**src/rtl/umi_write_sched.sv**
```systemverilog
// Round-robin scheduler sharing one UMI request channel among N requesters, with a
// single-entry registered output stage and a cap on outstanding non-posted writes.
module umi_write_sched #(
  parameter int unsigned N      = 4,
  parameter int unsigned CW     = 32,
  parameter int unsigned PW     = 256,
  parameter int unsigned MAXOUT = 8,
  parameter int unsigned OW     = $clog2(MAXOUT + 1)
) (
  input  logic              clk,
  input  logic              reset,
  input  logic [N-1:0]      in_valid,
  input  logic [N*PW-1:0]   in_packet,
  output logic [N-1:0]      in_ready,
  output logic              out_valid,
  output logic [PW-1:0]     out_packet,
  input  logic              out_ready,
  input  logic              resp_done,
  output logic [OW-1:0]     outstanding,
  output logic              resp_err
);

  localparam int unsigned RW = (N > 1) ? $clog2(N) : 1;

  // UMI request opcodes live in command[4:0]
  localparam logic [4:0] OpReqWrite  = 5'h03;
  localparam logic [4:0] OpReqPosted = 5'h05;

  typedef struct packed {
    logic write;
    logic write_posted;
  } umi_write_t;

  // Equivalent of the umi_write decoder on command[7:0]
  function automatic umi_write_t umi_write(input logic [7:0] command);
    umi_write_t r;
    r.write        = (command[4:0] == OpReqWrite);
    r.write_posted = (command[4:0] == OpReqPosted);
    return r;
  endfunction

  logic [RW-1:0] rr_q, rr_d;
  logic          out_valid_q, out_valid_d;
  logic [PW-1:0] out_packet_q, out_packet_d;
  logic [OW-1:0] outstanding_q, outstanding_d;
  logic          resp_err_q, resp_err_d;

  logic [N-1:0]  nonposted;
  logic [N-1:0]  eligible;
  logic [N-1:0]  grant;
  logic [RW-1:0] gidx;
  logic          found;
  logic          load;
  logic          at_limit;
  logic          accept;
  logic          inc;
  logic          dec;

  assign at_limit = (outstanding_q == OW'(MAXOUT));
  assign load     = ~out_valid_q | out_ready;

  always_comb begin
    nonposted = '0;
    eligible  = '0;
    for (int i = 0; i < N; i++) begin
      nonposted[i] = umi_write(in_packet[i*PW +: 8]).write;
      eligible[i]  = in_valid[i] & ~(nonposted[i] & at_limit);
    end
  end

  // Search from rr upward with wrap; grants only while the output stage can load
  always_comb begin
    grant = '0;
    gidx  = '0;
    found = 1'b0;
    for (int k = 0; k < N; k++) begin
      int idx;
      idx = (int'(rr_q) + k) % N;
      if (!found && eligible[idx]) begin
        found = 1'b1;
        gidx  = RW'(idx);
      end
    end
    if (found && load) grant[gidx] = 1'b1;
  end

  assign in_ready = grant;
  assign accept   = found & load;
  assign inc      = accept & nonposted[gidx];
  assign dec      = resp_done & (outstanding_q != '0);

  always_comb begin
    rr_d          = rr_q;
    out_valid_d   = out_valid_q;
    out_packet_d  = out_packet_q;
    outstanding_d = outstanding_q;
    resp_err_d    = resp_err_q | (resp_done & (outstanding_q == '0));

    if (accept) begin
      out_valid_d  = 1'b1;
      out_packet_d = in_packet[int'(gidx)*PW +: PW];
      rr_d         = (gidx == RW'(N - 1)) ? '0 : gidx + RW'(1);
    end else if (out_ready) begin
      out_valid_d = 1'b0;
    end

    if (inc && !dec && !at_limit) begin
      outstanding_d = outstanding_q + OW'(1);
    end else if (dec && !inc) begin
      outstanding_d = outstanding_q - OW'(1);
    end
  end

  always_ff @(posedge clk or posedge reset) begin
    if (reset) begin
      rr_q          <= '0;
      out_valid_q   <= 1'b0;
      out_packet_q  <= '0;
      outstanding_q <= '0;
      resp_err_q    <= 1'b0;
    end else begin
      rr_q          <= rr_d;
      out_valid_q   <= out_valid_d;
      out_packet_q  <= out_packet_d;
      outstanding_q <= outstanding_d;
      resp_err_q    <= resp_err_d;
    end
  end

  assign out_valid   = out_valid_q;
  assign out_packet  = out_packet_q;
  assign outstanding = outstanding_q;
  assign resp_err    = resp_err_q;

endmodule
```
**config.mk**
```make
export PLATFORM = asap7
export DESIGN_NAME = umi_write_sched
export DESIGN_NICKNAME = d
export VERILOG_FILES = /design/src/rtl/umi_write_sched.sv
export SDC_FILE = /design/constraint.sdc
export NUM_CORES = 1
export LEC_CHECK = 0
export ABC_AREA = 1
export BUFFER_PORTS_ARGS = -buffer_cell BUFx2_ASAP7_75t_R
export CAP_MARGIN = 20
export CORE_AREA = 2 2 42 42.2
export CORNER = WC
export DETAILED_ROUTE_END_ITERATION = 8
export DIE_AREA = 0 0 44 44.2
export GPL_ROUTABILITY_DRIVEN = 1
export GPL_TIMING_DRIVEN = 1
export PLACE_DENSITY_LB_ADDON = 0.05
export SLEW_MARGIN = 25
export SYNTH_ARGS = -nofsm -noshare
export SYNTH_HDL_FRONTEND = slang
export SYNTH_SLANG_ARGS = --single-unit
```
**constraint.sdc**
```tcl
# times in ps, capacitances in fF
create_clock -name clk -period 1740 [get_ports clk]
set_input_delay 87 -clock clk [delete_from_list [all_inputs] [get_ports clk]]
set_output_delay 87 -clock clk [all_outputs]
set_load 2 [all_outputs]
```
-- Yosys cells after proc, flatten, opt, wreduce, memory -nomap -nowiden
Index checks and enable logic that the tools add are counted.
- add/sub/neg operators: 6
- $lt $le $gt $ge: 6
- equality and inequality tests: 6
- shift-type cells: 1
- mux-type cells: 26
- bitwise logic cells: 19
- reductions and logical operators: 18
- operator list (kind ; count):
    variable part select 1024 x 11 -> 256 bit ; 1
    == test 5 x 2 -> 1 bit (second input constant) ; 4
    less-than comparator 2 x 3 -> 1 bit (second input constant) ; 5
    bitwise AND 1 bit ; 12
    two-way mux 1 bit ; 12
    two-way mux 4 bit ; 3
    binary-select mux 1 bit (select 2 bit) ; 5
    two-way mux 2 bit ; 5
    logical AND 1 bit ; 8
    logical NOT 1 bit ; 6
    NOT 1 bit ; 5
    adder 2 x 1 -> 2 bit (second input constant) ; 2
    adder 2 bit (second input constant) ; 2
    adder 4 x 1 -> 4 bit (second input constant) ; 1
    == test 4 bit (second input constant) ; 1
    logical NOT 4 bit ; 1
    nonzero test 2 bit ; 2
    nonzero test 4 bit ; 1
    subtractor 4 x 1 -> 4 bit (second input constant) ; 1
    demux 1 bit (select 2 bit) ; 1
    == test 2 bit (second input constant) ; 1
    greater-or-equal comparator 2 x 1 -> 1 bit (second input constant) ; 1
    OR 1 bit ; 2
- bits in registers: 264
- output and inout bits: 266
- logic and storage cells: 87

-- Depth between registers and ports, before layout
- depth after elaboration: 23
- gate-level depth with buffers: 19
- gate-level depth less buffers: 19

-- Worst setup path after synthesis
Ideal clock, no wire load.
- kind: register to register
- start point: reg outstanding_q[3] (netlist: outstanding[3])
- end point: reg outstanding_q[2] (netlist: outstanding[2])
- data arrival time: 711.7 ps
- data required time: 1705.3 ps
- setup slack: 993.7 ps
- stages on the path, launching flop included: 19
- path buffers: 0
- period minus slack after synthesis: 746.3 ps
- path through: DFFASRHQNx1 INVx5 NAND2x2 NOR2x2 INVx5 OAI21x1 NAND2x2 AOI21x1 NOR2x2 OR3x1 NAND2x2 INVx1 OAI21x1 AOI21x1 NAND2x2 FAx1 NAND2x1 NAND2x1 XOR2x2
- word-level cells in the longest chain between the ends: 22
- elaborated cells on any way between the ends: 49
- RTL lines (item ; line ; text):
    start: declaration ; 45 ; logic [OW-1:0] outstanding_q, outstanding_d;
    start signal: assignment ; 125 ; outstanding_q <= outstanding_d;
    == test 4 bit ; 59 ; assign at_limit = (outstanding_q == OW'(MAXOUT));
    bitwise AND 1 bit ; 67 ; eligible[i] = in_valid[i] & ~(nonposted[i] & at_limit);
    NOT 1 bit ; 67 ;
    bitwise AND 1 bit ; 67 ;
    binary-select mux 1 bit (select 2 bit) ; 79 ; if (!found && eligible[idx]) begin
    two-way mux 1 bit (implied by the code) ; 79 ;
    two-way mux 1 bit ; 79 ;
    logical NOT 1 bit ; 79 ;
    [... 6 more ...] ; -- ;
    logical AND 1 bit ; 79 ;
    two-way mux 2 bit ; 79 ;
    binary-select mux 1 bit (select 2 bit) ; 89 ; assign inc = accept & nonposted[gidx];
    two-way mux 1 bit (implied by the code) ; 89 ;
    bitwise AND 1 bit ; 89 ;
    logical AND 1 bit / logical NOT 1 bit (equally long branches) ; 107, 109 ;
    logical AND 1 bit (on tied branches) ; 107, 109 ;
    two-way mux 4 bit / nonzero test 2 bit (equally long branches) ; -- ;
Parallel ways exist; a longest one is shown, timed or not. The select of a mux whose other input is x is not followed.
A chain may end at the register's enable or synchronous reset.

-- Worst setup path after layout
- start point: reg rr_q[0]
- end point: reg out_packet_q[109] (netlist: out_packet[109])
- word-level cells in the longest chain between the ends: 13
- elaborated cells on any way between the ends: 27
- RTL lines (item ; line ; text):
    start: declaration ; 42 ; logic [RW-1:0] rr_q, rr_d;
    start signal: assignment ; 122 ; rr_q <= rr_d;
    branches (longest 13 deep; another with adder 2 x 1 -> 2 bit) ; -- ;
    end signal: assignment ; 124 ; out_packet_q <= out_packet_d;
    end: declaration ; 44 ; logic [PW-1:0] out_packet_q, out_packet_d;
Several ways; the timed one is not identified. The select of a mux whose other input is x is not followed.

==> key figures <==
Clock network
  • Total clock buffers created by CTS: 21
  • Deepest level of the CTS H-tree: 1
  • Setup bufs post-CTS: 0
  • Clock root cell: BUFx8
  • Clock tree sinks: between 200 and 300
  • Clk buf depth: 3
  • Post-CTS resize count: 0
  • Clock transition at the registers of the reported paths: about 22 ps
  • Clock latency at the later pin of the worst-skew pair: between 100 and 150 ps
  • CTS tree: built

Finish
  • Most common cell after layout, fill and taps aside: BUFx2
  • Ant diodes: 0
  • Synth-to-Final Area Change: 45.53%
  • Share of cells above drive strength 1: between 50 and 60%
  • FF+latch area: between 100 and 150 sq um
  • Core occupancy in the finished layout: about a quarter
  • Number of nets at the end of the flow: 4,379
  • Final non-filler cell total: between 3,000 and 4,000
  • Highest-count cells in the layout ignoring fill and taps: 1,303 x BUFx2, 484 x AO22x1, 286 x INVx1
  • Area used by multi-input combinational logic: ~130 sq um
  • # fillers: roughly 7,600
  • Final Cell Area: around 380 sq um

Job
  • Max-Cap Viols: 0

GRT
  • Overall Global Routing Usage: under 10%
  • Wire length of the first global-routing pass: 21,210 um
  • Maximum number of pins on one net before global-route repair: 102
  • Remaining Overflow, GRT: 0
  • Number of global-route vias before repair: 24,893

Min path
  • Worst hold stages: 3
  • Class of the worst hold path: in -> reg

Setup path
  • Required time reported for the critical path endpoint: roughly 1900 ps
  • Kind of cell adding the most delay to the critical path: buffers and inverters
  • Arrival time of data at the critical path endpoint: between 1000 and 1500 ps
  • Instance count on the critical path: 18
  • Critical path class: reg -> reg
  • CP startpoint kind: flip-flop
  • Slowest cell on the critical path: DFFASRHQNx1
  • Buffering stage count on the worst path with inverters included: 8
  • Worst path max stage delay: 166 ps
  • Register-to-Register Path Depth: 18
  • Critical path endpoint category: flip-flop
  • CP dominant cell by count: OAI21x1
  • Worst Path Max Fanout: just under 70
  • Cell chain of the critical path: INVx1 -> NAND2x1 -> OAI21x1 -> NAND2x1 -> OAI21x1 -> NAND2x2 -> OAI21x1 -> INVx4 -> NOR2x2 -> BUFx10 -> BUFx10 -> BUFx3 -> BUFx12f -> BUFx12 -> BUFx5 -> AO22x1 -> OA21x2 -> AO21x2

STA
  • Number of endpoints with negative hold slack in the final report: 0
  • Highest Clock Rate: around 0.86 GHz
  • Maximum clock skew at final layout: between 10 and 15 ps
  • Final setup violation count: 0
  • RSZ-0062 raised after global routing: false
  • Share of the cycle needed by the critical path after routing: around two thirds
  • Slew margin rel.: around 30%
  • Period minus WS final: about 1200 ps
  • Total negative slack for setup checks: 0 ps
  • Pins Over Slew Limit: 0
  • Least-Margin Pin Slew: roughly 230 ps

Routing
  • Via Count: around 27,000
  • Post-DR vias/cell: 7.181
  • DR DRC count: 0
  • Antenna Nets Post-Route: 0
  • Routed len/inst: approximately 4.4 um
  • First-iteration detailed-routing DRC count: around 400
  • Detailed-route wire length: between 15,000 and 20,000 um
  • Number of detailed-routing iterations run before antenna repair: 4

Floorplan
  • Chip Height: between 40 and 50 um
  • Initial core utilization: between 10% and 20%
  • Std cell rows: between 100 and 150
  • Die span in x: between 40 and 50 um
  • Area of the core: between 0.0015 and 0.002 sq mm
  • Floorplan die area: between 0.0015 and 0.002 sq mm
  • Top-level I/O count: 1,298

Placed design
  • Cell Count Post-Placement: about 3,700
  • Instance area after placement: between 300 and 400 sq um
  • Number of buffers added on ports: between 1,000 and 1,500
  • Final estimated routing congestion in global placement: between 0.6 and 0.7
  • Post-detailed-placement half-perimeter wirelength: 13,510 um

Status
  • Status: complete, no violations

Synthesis
  • Yosys cell types: 33
  • Leading cell types by total area after synthesis: DFFASRHQNx1 38%, AO22x1 24%, OA21x2 10%, AO21x1 5.0%, INVx1 4.8%
  • Synthesis warning total: 1
  • Yosys top cell area share: between 30% and 40%
  • Post-Synthesis Cells: 1,883
  • Number of flip-flops and latches in the synthesized netlist: 264
  • Cell taking the most area after synthesis: DFFASRHQNx1
  • Seq/Total Area, Yosys: between 30% and 40%
  • Post-Syn Area per Cell: roughly 0.14 sq um
  • Netlist area before placement: roughly 260 sq um
-- repair_timing --
item / in CTS / in global routing
hold endpoints to repair: 31 / 0
endpoints found under the setup margin: 0 / 0
hold buffers: 4 / 0
-- layout make-up --
cell class,instances,share of cell area (%)
tie cells,264,3.039
flip-flops and latches,264,26.34
repair buffers,1347,27.30
multi-input cells,1157,34.78
clock inverters,8,0.2571
inverters,291,3.415
clock buffers,29,2.022
well taps,371,2.848
-- path summary, 6_finish.rpt --
path	startpoint	endpoint	slack, ps
max	rr_q[0]	out_packet[109]	574
min	resp_done	resp_err	14
max reg2reg	rr_q[0]	out_packet[109]	574
min reg2reg	resp_err	resp_err	101
max in group asynchronous	reset	out_packet[252]	1429
min in group asynchronous	reset	out_packet[81]	29
-- synthesized netlist by cell type --
| cell type | instances |
|---|---|
| AO22x1 | 484 |
| INVx1 | 288 |
| DFFASRHQNx1 | 264 |
| OA21x2 | 259 |
| AO21x1 | 150 |
| BUFx2 | 135 |
| AO21x2 | 110 |
| NAND2x1 | 34 |
| AO22x2 | 28 |
| NOR2x1 | 20 |
| AOI21x1 | 18 |
| BUFx6f | 15 |
| OAI21x1 | 15 |
| BUFx12f | 12 |
| AND2x2 | 9 |
| BUFx3 | 6 |
| NAND2x2 | 6 |
| NAND3x1 | 4 |
| NOR2x2 | 4 |
| NOR3x1 | 3 |
| XOR2x2 | 3 |
| AND2x4 | 2 |
| AND3x1 | 2 |
| INVx5 | 2 |
| OR3x1 | 2 |
| AOI211x1 | 1 |
| AOI22x1 | 1 |
| BUFx4f | 1 |
| BUFx5 | 1 |
| FAx1 | 1 |
| INVx4 | 1 |
| TIEHIx1 | 1 |
| XNOR2x2 | 1 |
-- cells by family after synthesis --
logic type | synth area share (%)
buffers and inverters | 11.04
and+or+nand+nor | 3.345
AOI/OAI and AO/OA | 46.94
other | 0.01675
adders and majority gates | 0.07819
DFF | 38.33
xor gates and xnor gates | 0.2457
-- per-stage QoR --
stage	hold WS (ps)	setup WS, ps
2_1_floorplan	96.97	369.2
3_3_place_gp	101.1	607.9
3_5_place_dp	101.6	594.8
4_1_cts	1.223	588.6
5_1_grt	3.036	536.8
6_report	14.45	573.6
-- registers in the layout, summed over array words and instances (netlist names) --
signal	cells
out_packet	256
out_valid	1
outstanding	4
resp_err	1
rr_q	2
-- per-layer routing --
| metal | up-vias | track usage (%) | routed length, um |
|---|---|---|---|
| M5 | 32 | 6.536 | 2018 |
| M4 | 769 | 8.489 | 2825 |
| M3 | 2132 | 15.70 | 6147 |
| M1 | 9450 | - | - |
| M6 | 16 | 0.3720 | 70 |
| M7 | - | 0 | 1 |
| M2 | 14394 | 16.94 | 5230 |
-- worst min-delay path, delay by kind of cell --
family	cells	cell delay [ps]
buffers and inverters	2	56
AO/OA/AOI/OAI	1	32
Power is not shown: default switching activity piles up to over one toggle a cycle in this logic, so the estimate is an artifact.
